<file path="src/rtl/calc_pkg.sv">
// Shared definitions for the calculator arbiter slice.
//   calc_state_e : arbiter FSM states (IDLE, ISSUE, WAIT, RESP)
//   DATA_W       : width of operands, op codes and results
//   LAT_W        : width of the latency down-counter (covers 1..15)
//   OP_*         : calculator op code values understood by the calculator
package calc_pkg;

  localparam int DATA_W = 8;
  localparam int LAT_W  = 4;

  typedef enum logic [1:0] {
    ST_IDLE  = 2'd0,
    ST_ISSUE = 2'd1,
    ST_WAIT  = 2'd2,
    ST_RESP  = 2'd3
  } calc_state_e;

  localparam logic [DATA_W-1:0] OP_ADD = 8'h00;
  localparam logic [DATA_W-1:0] OP_SUB = 8'h01;
  localparam logic [DATA_W-1:0] OP_AND = 8'h02;
  localparam logic [DATA_W-1:0] OP_OR  = 8'h03;
  localparam logic [DATA_W-1:0] OP_XOR = 8'h04;

endpackage

</file>
<file path="src/rtl/calc_rr_arbiter.sv">
// Combinational round-robin winner selection.
//   req_valid : per-requester request vector
//   rr_ptr    : index where the search starts (wraps modulo NUM_REQ)
//   grant     : one-hot winner, all zero when nobody requests
//   grant_idx : binary index of the winner (0 when nobody requests)
module calc_rr_arbiter #(
  parameter int NUM_REQ = 4
) (
  input  logic [NUM_REQ-1:0]         req_valid,
  input  logic [$clog2(NUM_REQ)-1:0] rr_ptr,
  output logic [NUM_REQ-1:0]         grant,
  output logic [$clog2(NUM_REQ)-1:0] grant_idx
);

  localparam int IDX_W = $clog2(NUM_REQ);

  logic             found;
  logic [IDX_W-1:0] idx_c;

  // Walk the requesters starting at rr_ptr; the first valid one wins.
  always_comb begin
    grant     = '0;
    grant_idx = '0;
    found     = 1'b0;
    idx_c     = '0;
    for (int i = 0; i < NUM_REQ; i++) begin
      idx_c = IDX_W'((int'(rr_ptr) + i) % NUM_REQ);
      if (!found && req_valid[idx_c]) begin
        found        = 1'b1;
        grant[idx_c] = 1'b1;
        grant_idx    = idx_c;
      end
    end
  end

endmodule

</file>
<file path="src/rtl/calc_arbiter.sv">
// Shares one multi-cycle calculator between NUM_REQ requesters.
//   clk, rst_n          : clock, asynchronous active-low reset
//   req_valid/req_ready : per-requester request handshake
//   req_operand_a/b     : packed operands, requester i at [8i+7:8i]
//   req_op_code         : packed op codes, same packing
//   rsp_valid           : one-cycle result strobe to the owning requester
//   rsp_result          : captured calculator result
//   operand_A/B, op_code: registered drive to the calculator
//   calc_start          : one-cycle launch pulse to the calculator
//   result              : calculator result (opaque)
//   busy                : high whenever the FSM is not idle
//   grant_id            : current / last owner index
//   state_dbg           : FSM state for observation
//
// Handshake: a request transfers on a rising edge where req_valid[i] and
// req_ready[i] are both high; req_ready is only ever high in IDLE and only
// on the round-robin winner. Requesters hold req_valid until accepted.
module calc_arbiter
  import calc_pkg::*;
#(
  parameter int NUM_REQ      = 4,
  parameter int CALC_LATENCY = 2
) (
  input  logic                        clk,
  input  logic                        rst_n,
  input  logic [NUM_REQ-1:0]          req_valid,
  output logic [NUM_REQ-1:0]          req_ready,
  input  logic [NUM_REQ*DATA_W-1:0]   req_operand_a,
  input  logic [NUM_REQ*DATA_W-1:0]   req_operand_b,
  input  logic [NUM_REQ*DATA_W-1:0]   req_op_code,
  output logic [NUM_REQ-1:0]          rsp_valid,
  output logic [DATA_W-1:0]           rsp_result,
  output logic [DATA_W-1:0]           operand_A,
  output logic [DATA_W-1:0]           operand_B,
  output logic [DATA_W-1:0]           op_code,
  output logic                        calc_start,
  input  logic [DATA_W-1:0]           result,
  output logic                        busy,
  output logic [$clog2(NUM_REQ)-1:0]  grant_id,
  output logic [1:0]                  state_dbg
);

  localparam int IDX_W = $clog2(NUM_REQ);

  calc_state_e        state, state_nxt;
  logic [IDX_W-1:0]   rr_ptr;
  logic [IDX_W-1:0]   arb_idx;
  logic [NUM_REQ-1:0] arb_grant;
  logic [LAT_W-1:0]   lat_cnt;
  logic               handshake;

  calc_rr_arbiter #(.NUM_REQ(NUM_REQ)) u_rr (
    .req_valid (req_valid),
    .rr_ptr    (rr_ptr),
    .grant     (arb_grant),
    .grant_idx (arb_idx)
  );

  // The winner is always a valid requester, so any request in IDLE transfers.
  assign handshake = (state == ST_IDLE) && (|req_valid);

  always_ff @(posedge clk or negedge rst_n) begin
    if (!rst_n) state <= ST_IDLE;
    else        state <= state_nxt;
  end

  always_comb begin
    state_nxt = state;
    case (state)
      ST_IDLE:  if (handshake) state_nxt = ST_ISSUE;
      ST_ISSUE: state_nxt = ST_WAIT;
      ST_WAIT:  if (lat_cnt == LAT_W'(1)) state_nxt = ST_RESP;
      ST_RESP:  state_nxt = ST_IDLE;
      default:  state_nxt = ST_IDLE;
    endcase
  end

  // Datapath: operands are latched at the handshake and then held untouched
  // until the next handshake, so the calculator sees stable inputs.
  always_ff @(posedge clk or negedge rst_n) begin
    if (!rst_n) begin
      operand_A  <= '0;
      operand_B  <= '0;
      op_code    <= '0;
      grant_id   <= '0;
      rr_ptr     <= '0;
      lat_cnt    <= '0;
      rsp_result <= '0;
    end else begin
      if (handshake) begin
        operand_A <= req_operand_a[{arb_idx, 3'b000} +: DATA_W];
        operand_B <= req_operand_b[{arb_idx, 3'b000} +: DATA_W];
        op_code   <= req_op_code[{arb_idx, 3'b000} +: DATA_W];
        grant_id  <= arb_idx;
        rr_ptr    <= (arb_idx == IDX_W'(NUM_REQ - 1)) ? '0 : arb_idx + 1'b1;
      end
      if (state == ST_ISSUE) begin
        lat_cnt <= LAT_W'(CALC_LATENCY);
      end else if (state == ST_WAIT) begin
        lat_cnt <= lat_cnt - 1'b1;
      end
      // Last WAIT cycle: the calculator result is valid now.
      if ((state == ST_WAIT) && (lat_cnt == LAT_W'(1))) begin
        rsp_result <= result;
      end
    end
  end

  always_comb begin
    req_ready = '0;
    rsp_valid = '0;
    if (state == ST_IDLE) req_ready = arb_grant;
    if (state == ST_RESP) rsp_valid[grant_id] = 1'b1;
  end

  assign calc_start = (state == ST_ISSUE);
  assign busy       = (state != ST_IDLE);
  assign state_dbg  = state;

endmodule
</file>
<file path="config.mk">
export PLATFORM = asap7
export DESIGN_NAME = calc_arbiter
export DESIGN_NICKNAME = d
export VERILOG_FILES = /design/src/rtl/calc_pkg.sv /design/src/rtl/calc_rr_arbiter.sv /design/src/rtl/calc_arbiter.sv
export SDC_FILE = /design/constraint.sdc
export NUM_CORES = 1
export LEC_CHECK = 0
export ABC_AREA = 1
export CORE_AREA = 1.2 1.2 14 14.2
export CORNER = TC
export CTS_BUF_LIST = BUFx4_ASAP7_75t_R
export CTS_CLUSTER_SIZE = 10
export DETAILED_ROUTE_END_ITERATION = 10
export DIE_AREA = 0 0 15.2 15.4
export DONT_BUFFER_PORTS = 1
export PLACE_DENSITY = 0.58
export SYNTH_ARGS = -nofsm -noshare
export SYNTH_HDL_FRONTEND = slang
export SYNTH_HIERARCHICAL = 1
export SYNTH_MINIMUM_KEEP_SIZE = 0
export SYNTH_SLANG_ARGS = --single-unit
</file>
<file path="constraint.sdc">
# times in ps, capacitances in fF
create_clock -name clk -period 880 [get_ports clk]
set_input_delay 88 -clock clk [delete_from_list [all_inputs] [get_ports clk]]
set_output_delay 88 -clock clk [all_outputs]
set_load 10 [all_outputs]
</file>
<file path="asap7_excerpts/config.mk">
# From asap7/config.mk (excerpt)
# A value set with ?= is a default, which the design's own settings replace.
export DONT_USE_CELLS          = *x1p*_ASAP7* *xp*_ASAP7*
export DONT_USE_CELLS          += SDF* ICG*
export IO_PLACER_H             ?= M4
export IO_PLACER_V             ?= M5
export PLACE_DENSITY ?= 0.60
export MIN_ROUTING_LAYER       ?= M2
export MIN_CLK_ROUTING_LAYER   ?= M4
export MAX_ROUTING_LAYER       ?= M7
</file>
<file path="asap7_excerpts/tech.lef">
# From asap7/lef/asap7_tech_1x_201209.lef (excerpt)
LAYER M2
  TYPE ROUTING ;
  DIRECTION HORIZONTAL ;
  WIDTH 0.018 ;
  PITCH 0.045 0.036 ;
END M2
LAYER M3
  TYPE ROUTING ;
  DIRECTION VERTICAL ;
  PITCH 0.036 ;
  WIDTH 0.018 ;
END M3
LAYER M4
  TYPE ROUTING ;
  DIRECTION HORIZONTAL ;
  PITCH 0.048 ;
  WIDTH 0.024 ;
END M4
LAYER M5
  TYPE ROUTING ;
  DIRECTION VERTICAL ;
  PITCH 0.048 ;
  WIDTH 0.024 ;
END M5
LAYER M6
  TYPE ROUTING ;
  DIRECTION HORIZONTAL ;
  PITCH 0.064 ;
  WIDTH 0.032 ;
END M6
LAYER M7
  TYPE ROUTING ;
  DIRECTION VERTICAL ;
  PITCH 0.064 ;
  WIDTH 0.032 ;
  TYPE ROUTING ;
  DIRECTION VERTICAL ;
END M7
# From asap7/lef/asap7sc7p5t_28_R_1x_220121a.lef (excerpt)
SITE asap7sc7p5t
  CLASS CORE ;
  SIZE 0.054 BY 0.270 ;
END asap7sc7p5t
</file>
<file path="asap7_excerpts/setRC.tcl">
# From asap7/setRC.tcl (excerpt)
# kohm/um and fF/um, for estimates until the routed wires are extracted.
set_layer_rc -layer M2 -resistance 4.62311E-02 -capacitance 1.84542E-01
set_layer_rc -layer M3 -resistance 3.63251E-02 -capacitance 1.53955E-01
set_layer_rc -layer M4 -resistance 2.03083E-02 -capacitance 1.89434E-01
set_layer_rc -layer M5 -resistance 1.93005E-02 -capacitance 1.71593E-01
set_layer_rc -layer M6 -resistance 1.18619E-02 -capacitance 1.76146E-01
set_layer_rc -layer M7 -resistance 1.25311E-02 -capacitance 1.47030E-01
set_wire_rc -signal -resistance 3.23151E-02 -capacitance 1.73323E-01
set_wire_rc -clock -resistance 5.13971E-02 -capacitance 1.44549E-01
</file>
<file path="asap7_excerpts/cells.lib">
/* Excerpt of the cell library that the flow read, with its values unchanged. It holds, for a
   selection of cell families, the type with the most total area after synthesis (run 1). It also
   covers part of the worst setup path after layout (run 1). Delay tables are given for some arcs of
   that path. The other tables are samples, cut to their first index points. Units and nominal
   conditions, the same in each file, are given once. Other cells, attributes and tables are
   omitted. */
/* asap7/lib/NLDM/asap7sc7p5t_INVBUF_RVT_TT_nldm_220122.lib.gz */
library (asap7sc7p5t_INVBUF_RVT_TT_nldm_211120) {
  delay_model : table_lookup;
  capacitive_load_unit (1,ff);
  leakage_power_unit : "1pW";
  time_unit : "1ps";
  voltage_unit : "1V";
  nom_temperature : 25;
  nom_voltage : 0.7;
  operating_conditions (PVT_0P7V_25C) {
    process : 1;
    temperature : 25;
    voltage : 0.7;
  }
  lu_table_template (delay_template_7x7_x1) {
    variable_1 : input_net_transition;
    variable_2 : total_output_net_capacitance;
  }
  cell (INVx1_ASAP7_75t_R) {
    area : 0.04374;
    leakage_power () {
      value : 51.1588;
    }
    pin (Y) {
      direction : output;
      function : "!A";
      max_capacitance : 46.08;
      timing () {
        related_pin : "A";
        timing_sense : negative_unate;
        timing_type : combinational;
        cell_rise (delay_template_7x7_x1) {
          index_1 ("5, 10, 20, 40, 80, 160, 320");
          index_2 ("0.72, 1.44, 2.88, 5.76, 11.52, 23.04, 46.08");
          values ( \
            "6.90715, 9.84125, 15.5755, 26.9756, 49.6911, 95.0852, 185.841", \
            "8.69936, 11.6159, 17.3129, 28.738, 51.4415, 96.774, 187.526", \
            "11.5932, 15.2686, 21.1646, 32.4575, 55.0418, 100.506, 191.151", \
            "15.6899, 20.6986, 28.2361, 39.9619, 62.513, 107.798, 198.791", \
            "21.0838, 28.1233, 38.7407, 54.3196, 77.9532, 123.03, 213.516", \
            "28.5652, 38.3047, 53.061, 74.7708, 106.1, 154.007, 243.749", \
            "38.8422, 52.0426, 72.259, 102.852, 146.785, 210.057, 305.864" \
          );
        }
      }
    }
    pin (A) {
      direction : input;
      capacitance : 0.619928;
    }
  }
}
/* asap7/lib/NLDM/asap7sc7p5t_OA_RVT_TT_nldm_211120.lib.gz */
library (asap7sc7p5t_OA_RVT_TT_nldm_211120) {
  lu_table_template (delay_template_7x7_x1) {
    variable_1 : input_net_transition;
    variable_2 : total_output_net_capacitance;
  }
  power_lut_template (power_template_7x7_x1) {
    variable_1 : input_transition_time;
    variable_2 : total_output_net_capacitance;
  }
  cell (OAI21x1_ASAP7_75t_R) {
    area : 0.11664;
    leakage_power () {
      value : 140.085;
    }
    pin (Y) {
      direction : output;
      function : "(!A1 * !A2) + (!B)";
      max_capacitance : 46.08;
      timing () {
        related_pin : "A2";
        timing_sense : negative_unate;
        timing_type : combinational;
        cell_rise (delay_template_7x7_x1) {
          index_1 ("5, 10, 20, 40, 80, 160, 320");
          index_2 ("0.72, 1.44, 2.88, 5.76, 11.52, 23.04, 46.08");
          values ( \
            "10.3322, 13.1683, 18.7966, 29.9517, 52.2451, 96.7766, 185.788", \
            "11.6909, 14.5349, 20.1832, 31.3675, 53.6559, 98.1501, 187.188", \
            "14.1583, 17.2087, 22.8561, 34.0502, 56.3046, 100.952, 189.98", \
            "17.7709, 21.4119, 27.9083, 39.3948, 61.8334, 106.403, 195.057", \
            "22.9054, 27.3503, 35.5232, 49.1045, 72.5953, 117.166, 206.036", \
            "29.9966, 36.0839, 46.4939, 63.1631, 91.4179, 138.746, 228.205", \
            "40.5997, 48.6266, 61.9226, 83.4973, 119.041, 175.968, 270.975" \
          );
        }
      }
      internal_power () {
        related_pin : "B";
        when : "(!A1 * A2)";
        rise_power (power_template_7x7_x1) {
          index_1 ("5, 10");
          index_2 ("0.72, 1.44, 2.88");
          values ( \
            "0.340016, 0.343668, 0.349536", \
            "0.330112, 0.336726, 0.33913" \
          );
        }
      }
    }
    pin (A1) {
      direction : input;
      capacitance : 1.1124;
    }
    pin (A2) {
      direction : input;
      capacitance : 0.952497;
    }
    pin (B) {
      direction : input;
      capacitance : 1.25069;
    }
  }
}
/* asap7/lib/NLDM/asap7sc7p5t_SEQ_RVT_TT_nldm_220123.lib */
library (asap7sc7p5t_SEQ_RVT_TT_nldm_220123) {
  power_lut_template (passive_power_template_7x1) {
    variable_1 : input_transition_time;
  }
  cell (DFFASRHQNx1_ASAP7_75t_R) {
    area : 0.37908;
    leakage_power () {
      value : 288.555;
    }
    pin (QN) {
      direction : output;
      function : "IQN";
      max_capacitance : 46.08;
    }
    pin (CLK) {
      direction : input;
      capacitance : 0.462899;
      internal_power () {
        when : "(!D * !RESETN * !SETN * !QN)";
        rise_power (passive_power_template_7x1) {
          index_1 ("5, 10");
          values ( \
            "0.267014, 0.264108" \
          );
        }
      }
    }
    pin (D) {
      direction : input;
      capacitance : 0.561679;
    }
    pin (RESETN) {
      direction : input;
      capacitance : 0.73979;
    }
    pin (SETN) {
      direction : input;
      capacitance : 1.07945;
    }
    ff (IQN,IQNN) {
      clear : "!SETN";
      clocked_on : "CLK";
      next_state : "!D";
      preset : "!RESETN";
    }
  }
}
/* asap7/lib/NLDM/asap7sc7p5t_SIMPLE_RVT_TT_nldm_211120.lib.gz */
library (asap7sc7p5t_SIMPLE_RVT_TT_nldm_211120) {
  lu_table_template (delay_template_7x7_x1) {
    variable_1 : input_net_transition;
    variable_2 : total_output_net_capacitance;
  }
  cell (NAND2x2_ASAP7_75t_R) {
    area : 0.1458;
    leakage_power () {
      value : 182.471;
    }
    pin (Y) {
      direction : output;
      function : "(!A) + (!B)";
      max_capacitance : 92.16;
    }
    pin (A) {
      direction : input;
      capacitance : 1.92205;
    }
    pin (B) {
      direction : input;
      capacitance : 2.03952;
    }
  }
  cell (NOR2x1_ASAP7_75t_R) {
    area : 0.08748;
    leakage_power () {
      value : 82.0628;
    }
    pin (Y) {
      direction : output;
      function : "(!A * !B)";
      max_capacitance : 46.08;
      timing () {
        related_pin : "B";
        timing_sense : negative_unate;
        timing_type : combinational;
        cell_rise (delay_template_7x7_x1) {
          index_1 ("5, 10, 20, 40, 80, 160, 320");
          index_2 ("0.72, 1.44, 2.88, 5.76, 11.52, 23.04, 46.08");
          values ( \
            "8.21993, 11.1629, 16.8677, 28.0452, 50.4656, 95.2178, 184.709", \
            "9.71345, 12.7294, 18.3724, 29.6078, 52.0548, 96.8005, 186.4", \
            "12.2779, 15.8252, 21.623, 32.8967, 55.2697, 99.886, 189.438", \
            "15.6756, 20.4139, 27.8606, 39.4473, 61.8779, 106.531, 195.971", \
            "19.9003, 26.358, 36.3008, 51.8688, 75.5422, 120.47, 208.914", \
            "25.2662, 33.8815, 47.4124, 68.0857, 99.8104, 147.629, 237.408", \
            "31.9081, 43.0836, 61.2083, 89.1961, 132.093, 195.567, 292.277" \
          );
        }
      }
    }
    pin (A) {
      direction : input;
      capacitance : 1.00136;
    }
    pin (B) {
      direction : input;
      capacitance : 1.01718;
    }
  }
}
</file>
Yosys cells after proc, flatten, opt, wreduce, memory -nomap -nowiden
Cells that the tools add are included.
{"block": "classes", "add_sub_neg": 5, "eq_ne": 7, "bitwise": 3, "order_cmp": 10, "shift": 3, "mux": 37, "n_reduce_logical": 18}
{"operator": "32-bit by 6-bit indexed part select with 8-bit output", "n": 3}
{"operator": "4-bit two-way mux", "n": 8}
{"operator": "2-bit by 3-bit less-than comparator with 1-bit output, second input constant", "n": 5}
{"operator": "2-bit two-way mux", "n": 7}
{"operator": "1-bit two-way mux", "n": 12}
{"operator": "4-bit OR", "n": 3}
{"operator": "1-bit demux with 2-bit select", "n": 5}
{"operator": "2-bit by 1-bit greater-or-equal comparator with 1-bit output, second input constant", "n": 5}
{"operator": "1-bit logical AND", "n": 10}
{"operator": "1-bit binary-select mux with 2-bit select", "n": 4}
{"operator": "2-bit one-hot mux with 4 select lines", "n": 1}
{"operator": "2-bit == test, second input constant", "n": 3}
{"operator": "2-bit by 1-bit adder with 2-bit output, second input constant", "n": 2}
{"operator": "2-bit adder, second input constant", "n": 2}
{"operator": "4-bit by 1-bit == test with 1-bit output, second input constant", "n": 1}
{"operator": "2-bit nonzero test", "n": 2}
{"operator": "4-bit OR reduction", "n": 1}
{"operator": "4-bit by 1-bit subtractor with 4-bit output, second input constant", "n": 1}
{"operator": "1-bit logical NOT", "n": 3}
{"operator": "2-bit by 1-bit == test with 1-bit output, second input constant", "n": 1}
{"operator": "2-bit logical NOT", "n": 1}
{"operator": "2-bit by 1-bit != test with 1-bit output, second input constant", "n": 1}
{"operator": "2-bit != test, second input constant", "n": 1}
{"operator": "2-bit AND reduction", "n": 1}
{"block": "totals", "reg_bits": 42, "output_inout_bits": 46, "word_cells": 91}

Depth between registers and ports, before layout
Gate-level depths: netlist (run 1).
{"block": "depth", "ltp_word": 14, "ltp_mapped": 18, "ltp_nobuf": 14}

Modules after synthesis
Netlist (run 1), hierarchy kept.
{"module": "calc_arbiter", "area_per_inst_um2": 51.876, "cells_per_inst": 398, "seq_area_each_um2": 15.921, "instances": 1}
{"module": "calc_rr_arbiter", "area_per_inst_um2": 7.203, "cells_per_inst": 71, "seq_area_each_um2": 0.000, "instances": 1}

Worst setup path after synthesis (run 1)
No wires, ideal clock.
{"block": "synth_path", "kind": "reg2reg", "from": "register rr_ptr[0]", "to": "register op_code[6]", "stages_incl_launch_ff": 17, "arrival_ps": 402.1, "n_path_buf": 3, "slack_ps": 456.5, "setup_ps": 21.4, "cell_sequence": "DFFASRHQNx1 -> INVx1 -> BUFx6f -> NAND2x1 -> NAND2x2 -> NOR2x1 -> OAI21x1 -> NOR2x1 -> AOI21x1 -> NAND2x1 -> BUFx4f -> INVx2 -> BUFx4f -> OAI21x1 -> NOR2x1 -> OAI21x1 -> NAND2x2"}
{"block": "synth_via", "elab_chain_cells": 13, "elab_cells_between_ends": 25, "classes_between": "3 x add/sub; 1 x shift; 15 x mux; 6 x reduce/logical"}
{"element": "start: declaration", "line": "calc_arbiter.sv:46", "rtl": "logic [IDX_W-1:0] rr_ptr;"}
{"element": "start signal: assignment", "line": "calc_arbiter.sv:95", "rtl": "rr_ptr <= (arb_idx == IDX_W'(NUM_REQ - 1)) ? '0 : arb_idx + 1'b1;"}
{"element": "branches (longest 11 deep; another with 2-bit by 1-bit adder with 2-bit output)"}
{"element": "2-bit two-way mux (*)", "line": "calc_rr_arbiter.sv:28", "rtl": "if (!found && req_valid[idx_c]) begin"}
{"element": "named net arb_idx[1]", "line": "calc_arbiter.sv:47", "rtl": "logic [IDX_W-1:0] arb_idx;"}
{"element": "32-bit by 6-bit indexed part select with 8-bit output (*)", "line": "calc_arbiter.sv:93", "rtl": "op_code <= req_op_code[{arb_idx, 3'b000} +: DATA_W];"}
{"element": "end signal: assignment", "line": "calc_arbiter.sv:93"}
{"element": "end: declaration", "line": "calc_arbiter.sv:35", "rtl": "output logic [DATA_W-1:0] op_code,"}
Mark *: on every way through the listed nets, which the timed path passes. The select of a mux whose other input is x is not followed.
A chain may end at the register's enable or synchronous reset.

Worst setup path in the final report (run 1)
Same ends and word-level chain as after synthesis.

Use of the excerpt's cells after synthesis (run 1)
{"lib_cell": "DFFASRHQNx1", "n": 42, "area_um2": 15.921}
{"lib_cell": "OAI21x1", "n": 91, "area_um2": 10.614}
{"lib_cell": "NOR2x1", "n": 117, "area_um2": 10.235}
{"lib_cell": "NAND2x2", "n": 44, "area_um2": 6.415}
{"lib_cell": "INVx1", "n": 44, "area_um2": 1.925}
{"lib_cell": "types not in the excerpt (22)", "n": 131, "area_um2": 13.968}
{"lib_cell": "all cells", "n": 469, "area_um2": 59.078}

Worst setup path after layout (run 1), arc by arc
With extracted wires. A load is pins plus wire; the timer also models wire resistance, so a delay can differ from the table's value at that load.
{"block": "layout_launch", "kind": "reg2reg", "launch_clock_arrival_ps": 58.8}
{"lib_cell": "DFFASRHQNx1", "arc": "CLK to QN", "edges": "rise to fall", "wire_delay_in_ps": 0.0, "input_transition_ps": 28.1, "load_fF": 1.76, "cell_delay_ps": 67.5, "out_arrival_ps": 126.3}
{"lib_cell": "INVx1", "arc": "A to Y", "edges": "fall to rise", "wire_delay_in_ps": 0.1, "input_transition_ps": 30.4, "load_fF": 16.09, "cell_delay_ps": 75.6, "out_arrival_ps": 202.1}
{"lib_cell": "INVx3", "arc": "A to Y", "edges": "rise to fall", "wire_delay_in_ps": 2.2, "input_transition_ps": 151.7, "load_fF": 9.63, "cell_delay_ps": 44.4, "out_arrival_ps": 248.6}
{"lib_cell": "NAND2x1", "arc": "B to Y", "edges": "fall to rise", "wire_delay_in_ps": 0.8, "input_transition_ps": 58.0, "load_fF": 2.11, "cell_delay_ps": 30.1, "out_arrival_ps": 279.5}
{"lib_cell": "AOI21x1", "arc": "A2 to Y", "edges": "rise to fall", "wire_delay_in_ps": 0.1, "input_transition_ps": 34.0, "load_fF": 2.01, "cell_delay_ps": 17.6, "out_arrival_ps": 297.3}
{"lib_cell": "NOR2x2", "arc": "A to Y", "edges": "fall to rise", "wire_delay_in_ps": 0.2, "input_transition_ps": 33.1, "load_fF": 4.91, "cell_delay_ps": 23.5, "out_arrival_ps": 320.9}
{"lib_cell": "OAI21x1", "arc": "B to Y", "edges": "rise to fall", "wire_delay_in_ps": 0.3, "input_transition_ps": 31.9, "load_fF": 4.35, "cell_delay_ps": 27.1, "out_arrival_ps": 348.3}
{"lib_cell": "NOR2x1", "arc": "B to Y", "edges": "fall to rise", "wire_delay_in_ps": 0.4, "input_transition_ps": 36.3, "load_fF": 4.32, "cell_delay_ps": 32.3, "out_arrival_ps": 381.0}
{"lib_cell": "AOI21x1", "arc": "A2 to Y", "edges": "rise to fall", "wire_delay_in_ps": 0.2, "input_transition_ps": 46.3, "load_fF": 1.11, "cell_delay_ps": 16.1, "out_arrival_ps": 397.3}
{"lib_cell": "NAND2x1", "arc": "A to Y", "edges": "fall to rise", "wire_delay_in_ps": 0.1, "input_transition_ps": 21.2, "load_fF": 0.70, "cell_delay_ps": 16.0, "out_arrival_ps": 413.4}
{"lib_cell": "BUFx3", "arc": "A to Y", "edges": "rise to rise", "wire_delay_in_ps": 0.0, "input_transition_ps": 15.6, "load_fF": 38.08, "cell_delay_ps": 57.4, "out_arrival_ps": 470.8}
{"lib_cell": "INVx2", "arc": "A to Y", "edges": "rise to fall", "wire_delay_in_ps": 13.6, "input_transition_ps": 134.9, "load_fF": 34.90, "cell_delay_ps": 102.0, "out_arrival_ps": 586.4}
{"lib_cell": "OAI21x1", "arc": "B to Y", "edges": "fall to rise", "wire_delay_in_ps": 9.9, "input_transition_ps": 152.5, "load_fF": 1.19, "cell_delay_ps": 27.2, "out_arrival_ps": 623.6}
{"lib_cell": "NOR2x1", "arc": "B to Y", "edges": "rise to fall", "wire_delay_in_ps": 0.1, "input_transition_ps": 40.6, "load_fF": 1.13, "cell_delay_ps": 17.8, "out_arrival_ps": 641.5}
{"lib_cell": "OAI21x1", "arc": "A2 to Y", "edges": "fall to rise", "wire_delay_in_ps": 0.1, "input_transition_ps": 18.6, "load_fF": 2.14, "cell_delay_ps": 19.5, "out_arrival_ps": 661.1}
{"lib_cell": "NAND2x2", "arc": "B to Y", "edges": "rise to fall", "wire_delay_in_ps": 0.2, "input_transition_ps": 41.3, "load_fF": 0.63, "cell_delay_ps": 10.9, "out_arrival_ps": 672.2}
{"block": "layout_capture", "arrival_ps": 672.2, "required_ps": 934.8, "slack_ps": 262.5}

==> impl_metrics.toml, run 1 <==
[synth]
synth-seq-cells = 42
synth_area_leader_cell = "DFFASRHQNx1"
synth.avg_cell_area_um2 = 0.1260
async_reset_ff_share_pct = 100.0
ys.flop_type = "DFFASRHQNx1"
yosysTopAreaCellShare_pct = 26.95
synth_seq_area_share_pct = 26.95
synthCells = 469
syn_area_um2 = 59.08
ys_top_cells_by_area = "DFFASRHQNx1 27%, OAI21x1 18%, NOR2x1 17%"
yosysWarningCount = 33
synth_cell_types = 27

[floorplanning]
start_util_pct = 36.53
placementRows = 47
dieHeight_um = 15.40
die_width_um = 15.20
core_um2 = 161.7
die_area_um2 = 234.1
ios = 156

[sta]
hold_violations = 0
post-route-period-util_pct = 70.17
timing.final.ws_setup_ps = 262.5
finalSetupViolations = 0
grt_setup_unrepaired = "no"
clock-skew-final_ps = 3.250
max_slew_margin_pct = 29.67
setup_tns_ps = 0
timing.fmax_mhz = 1620
worst_slew_pin_slew_ps = 225.1
drv_slew = 0
period_minus_slack_ps = 617.5

[finish]
drive_above_1_share_pct = 14.52
stdcell_area_um2 = 61.28
fill_cells = 813
area_growth_pct = 3.727
n_antenna_cell = 0
nets = 605

[clock_network]
root_buffer = "BUFx4"
clk_pin_slew_worst_paths_ps = 29
htreeDepth = 2
cts_tree = "built"
worstSkewPairLatency_ps = 59
clk_path_buf_depth = 2
numCtsBuffers = 5
cts_sinks = 42

[run_status]
outcome = "completed"

[placed_design]
place_hpwl_um = 1009
dp_slack_ps = 267.7
gp_congestion = 0.5476
placed_cell_area_um2 = 60.39
portBuffers = 0

[detailed_routing]
routed_wl_um = 1245
drt.antenna.violating_nets = 0
drt-initial-drc-count = 95
first_pass_iters = 3
drc = 0
avgViaCountPerCell = 6.286
wl_per_cell_um = 2.110
vias = 3709

[worst_setup_path]
path_delay_family = "buffers and inverters"
start_kind = "flop"
path_buf_inv = 4
end_kind = "flop"
required_ps = 935
slowest_stage = "INVx2"
crit_type = "flop to flop"
arrival_ps = 672
worstPathCellList = "INVx1 -> INVx3 -> NAND2x1 -> AOI21x1 -> NOR2x2 -> OAI21x1 -> NOR2x1 -> AOI21x1 -> NAND2x1 -> BUFx3 -> INVx2 -> OAI21x1 -> NOR2x1 -> OAI21x1 -> NAND2x2"
path_common_cell = "OAI21x1"
crit_path_max_incr_delay_ps = 102
critPathMaxFanout = 27

[global_route]
grt_pass1_vias = 3707
grtUsageTotal_pct = 6.574
grt-ovfl-total = 0
grt_max_degree = 51
grt_pass1_wl_um = 1959

[hold_path]
hold_class = "input pin to flop"

[run]
drv_cap = 0
## area by class of cell
cell class	instances	area, um^2	share of cell area [%]
Inverter	52	2.566	4.187
Multi-Input combinational cell	347	36.97	60.34
Clock buffer	5	0.5103	0.8327
Tie cell	42	1.837	2.998
Tap cell	94	2.741	4.473
Timing Repair Buffer	5	0.4228	0.6900
Sequential cell	42	15.92	25.98
Clock inverter	3	0.3062	0.4996
## Yosys cell counts, types with 2 or more instances
cell and count:
INVx1 44, AO21x1 3, BUFx12f 5, NAND3x1 10
DFFASRHQNx1 42, BUFx4f 6, NAND2x1 49, BUFx2 9
OAI21x1 91, INVx3 2, INVx4 2, AND4x1 4
BUFx3 2, AND3x1 9, INVx2 3, NOR2x1 117
AND2x2 4, AOI21x1 11, BUFx6f 5, NAND2x2 44
## worst reg2reg max path: cells and delay by family (launching register included)
| kind | cells | stage delay (ps) |
|---|---|---|
| AND/OR/NAND/NOR | 6 | 132 |
| buffers and inverters | 4 | 295 |
| flip-flops | 1 | 68 |
| AO/OA/AOI/OAI | 5 | 118 |
## sequential cells by signal, indices dropped and copies added, names as in the netlist
| name | count |
|---|---|
| rr_ptr | 2 |
| operand_B | 8 |
| op_code | 8 |
| rsp_result | 8 |
| state_dbg | 2 |
| operand_A | 8 |
| grant_id | 2 |
| lat_cnt | 4 |
## routing by layer
layer  GRT usage, %  routed length [um]
M7                0                   0
M6                0                   0
M5            2.997                  91
M4            5.204                 202
M3            11.69                 536
M2            12.80                 415
## stage by stage
| stage | util, % | hold slack [ps] | cells |
|---|---|---|---|
| 2_1_floorplan | - | 54.82 | 510 |
| 3_3_place_gp | 37.34 | 56.30 | 581 |
| 3_5_place_dp | 37.34 | 56.82 | 581 |
| 4_1_cts | 37.89 | 26.58 | 590 |
| 5_1_grt | 37.89 | 24.40 | 590 |
| 6_report | 37.89 | 28.99 | 590 |
## logic make-up (layout without fill, tap and decap cells)
family	Yosys count	count (layout)	synth area share, %
DFF	42	42	26.95
other	1	42	0.07404
buffers and inverters	79	65	10.39
and+or+nand+nor	238	238	41.02
AOI/OAI and AO/OA	107	107	21.00
xor gates and xnor gates	2	2	0.5676
## what timing repair did
action	4_1_cts	5_1_grt
gates resized for setup	0	0
hold buffers	1	0
endpoints found under the setup margin	0	0
setup buffers	0	0
hold endpoints to repair	42	0
## layout by cell type (no fill, tap or decap), drive strengths merged
cell	instances
NOR2	118
NAND2	93
OAI21	91
INV	55
DFFASRHQN	42
TIEHI	42
AOI21	11
NAND3	10
BUF	10
AND3	9
AND4	4
AND2	4
AO21	3
XOR2	1
OAI22	1
XNOR2	1
OA21	1
## final timing paths
| kind | to | cells after the start | slack (ps) | startpoint |
|---|---|---|---|---|
| max | op_code[6] | 15 | 263 | rr_ptr[0] |
| min in group asynchronous | rsp_result[3] | 1 | 59 | rst_n |
| max reg2reg | op_code[6] | 15 | 263 | rr_ptr[0] |
| min reg2reg | rr_ptr[0] | 1 | 55 | rr_ptr[0] |
| min | rsp_result[3] | 2 | 29 | result[3] |
| max in group asynchronous | operand_B[1] | 1 | 779 | rst_n |
Power of run 1 is not shown: default switching activity piles up to over one toggle a cycle in this logic, so the estimate is an artifact.
==> run 2: changes to the inputs <==
==> constraint.sdc (replaced) <==
# times in ps, capacitances in fF
create_clock -name clk -period 635 [get_ports clk]
set_input_delay 63.5 -clock clk [delete_from_list [all_inputs] [get_ports clk]]
set_output_delay 63.5 -clock clk [all_outputs]
set_load 10 [all_outputs]
==> run 2 against run 1 <==
Net effect: clock-buffer cell count did not move; first-iteration DRC count fell by 2.1%; final cell count did not move; via count rose by 2.7%; hold slack got worse by 25 ps; routed wire length rose by 3.6%; global-route usage rose by 0.21 points; sequential share of layout area fell by 0.13 points; register-to-register slack got worse by 160 ps; largest cell class unchanged.
==> impl_metrics.toml, run 2 (same netlist as run 1, synthesis figures left out) <==
[run_status]
outcome = "completed"

[detailed_routing]
routed_wl_um = 1290
drt.antenna.violating_nets = 0
vias = 3809
drt-initial-drc-count = 93
drc = 0
avgViaCountPerCell = 6.456
first_pass_iters = 4
wl_per_cell_um = 2.186

[clock_network]
clk_pin_slew_worst_paths_ps = 29
cts_tree = "built"
clk_path_buf_depth = 2
root_buffer = "BUFx4"
cts_setup_buffers = 0
postCtsHoldBufs = 1
cts_sinks = 42
cts_resized = 0
numCtsBuffers = 5
htreeDepth = 2
worstSkewPairLatency_ps = 59

[worst_setup_path]
end_kind = "output port"
r2r_start = "rr_ptr[0]"
worstRegToRegCells = 14
crit_path_max_incr_delay_ps = 79
cp-endpoint = "req_ready[3]"
path_common_cell = "NAND2x1"
path_buf_inv = 2
r2r_setup_slack_ps = 99
arrival_ps = 487
r2r-end = "op_code[0]"
path_delay_family = "simple AND/OR/NAND/NOR gates"
required_ps = 572
startpoint = "rr_ptr[0]"
crit_type = "flop to output port"
slowest_stage = "INVx1"
critPathMaxFanout = 13
start_kind = "flop"
worst-path-stages = 10
worstPathCellList = "INVx1 -> INVx3 -> NAND2x1 -> AOI21x1 -> NOR2x2 -> OAI21x1 -> NOR2x1 -> NAND2x1 -> NAND3x1 -> AND3x1"

[sta]
setup_tns_ps = 0
drv_slew = 0
worst_slew_pin_slew_ps = 200.8
finalSetupViolations = 0
post-route-period-util_pct = 86.67
period_minus_slack_ps = 550.4
clock-skew-final_ps = 3.679
timing.final.ws_setup_ps = 84.63
grt_setup_unrepaired = "no"
max_slew_margin_pct = 37.24
hold_violations = 0
timing.fmax_mhz = 1817

[placed_design]
dp_slack_ps = 103.7
gp_congestion = 0.5515
place_hpwl_um = 1016
portBuffers = 0

[floorplanning]
core_um2 = 161.7
placementRows = 47
die_width_um = 15.20
dieHeight_um = 15.40
die_area_um2 = 234.1
start_util_pct = 36.53
ios = 156

[finish]
area_growth_pct = 4.245
final_cell_mix = "117 x NOR2x1, 91 x OAI21x1, 49 x NAND2x1"
nets = 605
drive_above_1_share_pct = 14.52
n_antenna_cell = 0
final_common_cell = "NOR2x1"

[hold_path]
hold_class = "input pin to flop"
hold_path_depth = 2

[global_route]
grt_pass1_vias = 3730
grt-ovfl-total = 0
grt_pass1_wl_um = 2017
grtUsageTotal_pct = 6.782
grt_max_degree = 51

[run]
drv_cap = 0
## run 2: final cells by class
cell class	instances	area [um^2]
fillers	803	100.1
multi-input cells	347	36.97
flip-flops and latches	42	15.92
well taps	94	2.741
inverters	52	2.566
tie cells	42	1.837
repair buffers	5	0.5395
clock buffers	5	0.5103
clock inverters	3	0.4957
## run 2: layer usage
layer  global-route usage (%)  part of all wire (%)  wire (um)  up-vias
M1                          -                     -          -     1469
M2                      13.61                    34        440     2007
M3                      12.01                    43        552      253
M4                      5.136                    16        211       80
M5                      2.945                   6.6         85        0
M6                          0                     0          0        0
M7                          0                     0          0        -
## run 2: how the worst min path moves through the flow
stage	start	end	slack, ps
6_report	result[3]	rsp_result[3]	4
5_1_grt	result[1]	rsp_result[1]	0.2
4_1_cts	result[3]	rsp_result[3]	2
3_5_place_dp	rst_n	rsp_result[7]	43
3_3_place_gp	rst_n	rsp_result[7]	43
2_1_floorplan	rst_n	grant_id[0]	42
## run 2: stage by stage
stage                     hold slack [ps]  std cells  cell area, um^2  utilization (%)
after floorplan                     42.34        510            60.87                -
after global placement              43.23        581            60.51            37.41
after detailed placement            43.33        581            60.51            37.41
after CTS                           2.390        590            61.59            38.08
after global routing               0.1663        590            61.59            38.08
final                               4.400        590            61.59            38.08
## run 2: worst reg2reg max path: stages, from the launching register on
cell	delay [ps]
DFFASRHQNx1	68
INVx1	79
INVx3	47
NAND2x1	30
AOI21x1	18
NOR2x2	24
OAI21x1	28
NOR2x1	33
AOI21x1	17
NAND2x1	22
BUFx3	65
OAI21x1	41
NOR2x1	17
OAI21x1	15
NAND2x2	17
Power of run 2 is left out for the same reason.
==> run 3: changes to the inputs <==
--- a/config.mk
+++ b/config.mk
@@ -6,14 +6,15 @@
 export NUM_CORES = 1
 export LEC_CHECK = 0
 export ABC_AREA = 1
-export CORE_AREA = 1.2 1.2 14 14.2
+export CELL_PAD_IN_SITES_DETAIL_PLACEMENT = 1
+export CELL_PAD_IN_SITES_GLOBAL_PLACEMENT = 1
+export CORE_AREA = 1 1 13.8 14
 export CORNER = TC
-export CTS_BUF_LIST = BUFx4_ASAP7_75t_R
 export CTS_CLUSTER_SIZE = 10
 export DETAILED_ROUTE_END_ITERATION = 10
-export DIE_AREA = 0 0 15.2 15.4
+export DIE_AREA = 0 0 14.8 15
 export DONT_BUFFER_PORTS = 1
-export PLACE_DENSITY = 0.58
+export PLACE_DENSITY = 0.7
 export SYNTH_ARGS = -nofsm -noshare
 export SYNTH_HDL_FRONTEND = slang
 export SYNTH_HIERARCHICAL = 1
==> run 3 against run 2 <==
Net effect: clock-buffer cell count is the same; sequential share of layout area fell by 0.21 points; clock skew is 1.9 ps higher; critical path depth unchanged; core utilization grew 0.31 points; die area down 5.2%; critical path type unchanged; highest routed layer unchanged.
==> impl_metrics.toml, run 3 (same netlist as run 1, synthesis figures left out) <==
[worst_setup_path]
start_kind = "flop"
path_buf_inv = 2
path_delay_family = "simple AND/OR/NAND/NOR gates"
arrival_ps = 486
worstPathCellList = "INVx1 -> INVx3 -> NAND2x1 -> AOI21x1 -> NOR2x2 -> OAI21x1 -> NOR2x1 -> NAND2x1 -> NAND3x1 -> AND3x1"
end_kind = "output port"
path_common_cell = "NAND2x1"
required_ps = 572
r2r_setup_slack_ps = 100
slowest_stage = "INVx1"
r2r_start = "rr_ptr[0]"
crit_type = "flop to output port"
critPathMaxFanout = 13
r2r-end = "operand_B[0]"
crit_path_max_incr_delay_ps = 78
worstRegToRegCells = 14

[clock_network]
cts_tree = "built"
clk_path_buf_depth = 2
htreeDepth = 2
numCtsBuffers = 5
clk_pin_slew_worst_paths_ps = 30
cts_resized = 0
cts_sinks = 42
root_buffer = "BUFx4"
cts_setup_buffers = 0
worstSkewPairLatency_ps = 61
postCtsHoldBufs = 1

[detailed_routing]
wl_per_cell_um = 2.166
vias = 3824
first_pass_iters = 2
drt-initial-drc-count = 99
drc = 0
routed_wl_um = 1291
avgViaCountPerCell = 6.416
drt.antenna.violating_nets = 0

[sta]
timing.fmax_mhz = 1820
period_minus_slack_ps = 549.4
hold_violations = 0
max_slew_margin_pct = 36.90
worst_slew_pin_slew_ps = 201.9
drv_slew = 0
grt_setup_unrepaired = "no"
finalSetupViolations = 0
clock-skew-final_ps = 5.616
setup_tns_ps = 0
post-route-period-util_pct = 86.52

[floorplanning]
dieHeight_um = 15
placementRows = 47
ios = 156
core_um2 = 161.7
start_util_pct = 36.53
die_width_um = 14.80
die_area_um2 = 222.0

[global_route]
grt-ovfl-total = 0
grt_max_degree = 51
use_m2_pct = 14.62
busiest_layer = "M2"
grt_pass1_vias = 3874
grtUsageTotal_pct = 7.373
use_m3_pct = 13.53
grt_pass1_wl_um = 2057
m4_usage_pct = 5.948

[finish]
nets = 611
area_growth_pct = 5.084
fin_util_pct = 38.39
final_cell_mix = "117 x NOR2x1, 91 x OAI21x1, 49 x NAND2x1"
n_antenna_cell = 0
final_common_cell = "NOR2x1"
drive_above_1_share_pct = 15.54

[placed_design]
portBuffers = 0
place_hpwl_um = 1030
gp_congestion = 0.5621

[hold_path]
hold_path_depth = 2
hold_path_end = "rsp_result[6]"
hold_class = "input pin to flop"
hold_start = "result[6]"

[run]
drv_cap = 0

[run_status]
outcome = "completed"
==> run 3: cell types whose count changed in the layout (fill, tap and decap cells not counted) <==
cell and change:
BUFx2 +6, BUFx3 -1, BUFx6f +1
==> run 3: layout make-up <==
cell class / count / area [um^2]
tie: 42 / 1.837
multi-input combinational: 347 / 36.97
fill: 1024 / 99.64
sequential: 42 / 15.92
clock buffer: 5 / 0.5103
tap: 94 / 2.741
timing repair buffer: 11 / 1.035
clock inverter: 3 / 0.4957
inverter: 52 / 2.566
==> run 3: how the worst max path moves through the flow <==
stage	startpoint	endpoint	slack [ps]	depth (start not counted)
after floorplan	rr_ptr[0]	op_code[6]	211	16
after global placement	rr_ptr[0]	op_code[0]	119	14
after detailed placement	rr_ptr[0]	op_code[0]	107	14
after CTS	rr_ptr[0]	req_ready[3]	84	10
after global routing	rr_ptr[0]	req_ready[3]	61	10
final	rr_ptr[0]	req_ready[2]	86	10
==> run 3: worst register-to-register path, stage delays in order (launching register included) <==
cell and delay, ps:
DFFASRHQNx1 68, INVx1 78, INVx3 45, NAND2x1 30, AOI21x1 18, NOR2x2 24
OAI21x1 27, NOR2x1 34, AOI21x1 17, NAND2x1 21, BUFx3 61, OAI21x1 45
NOR2x1 17, OAI21x1 15, NAND2x2 15
==> run 3: stage by stage <==
step           setup WS [ps]  cells  area (um^2)  hold WS (ps)
4_1_cts                83.70    590        61.64        0.9713
3_3_place_gp           119.5    581        60.57         43.17
2_1_floorplan          211.5    510        60.87         42.34
3_5_place_dp           106.9    581        60.57         43.20
6_report               85.57    596        62.08         3.639
5_1_grt                61.46    596        62.08       0.05468
==> run 3: routing by layer <==
layer	routed length (um)	up-vias
M1	-	1482
M6	0	0
M7	0	-
M4	214	74
M5	65	0
M3	583	233
M2	428	2035
Power of run 3 is left out for the same reason.
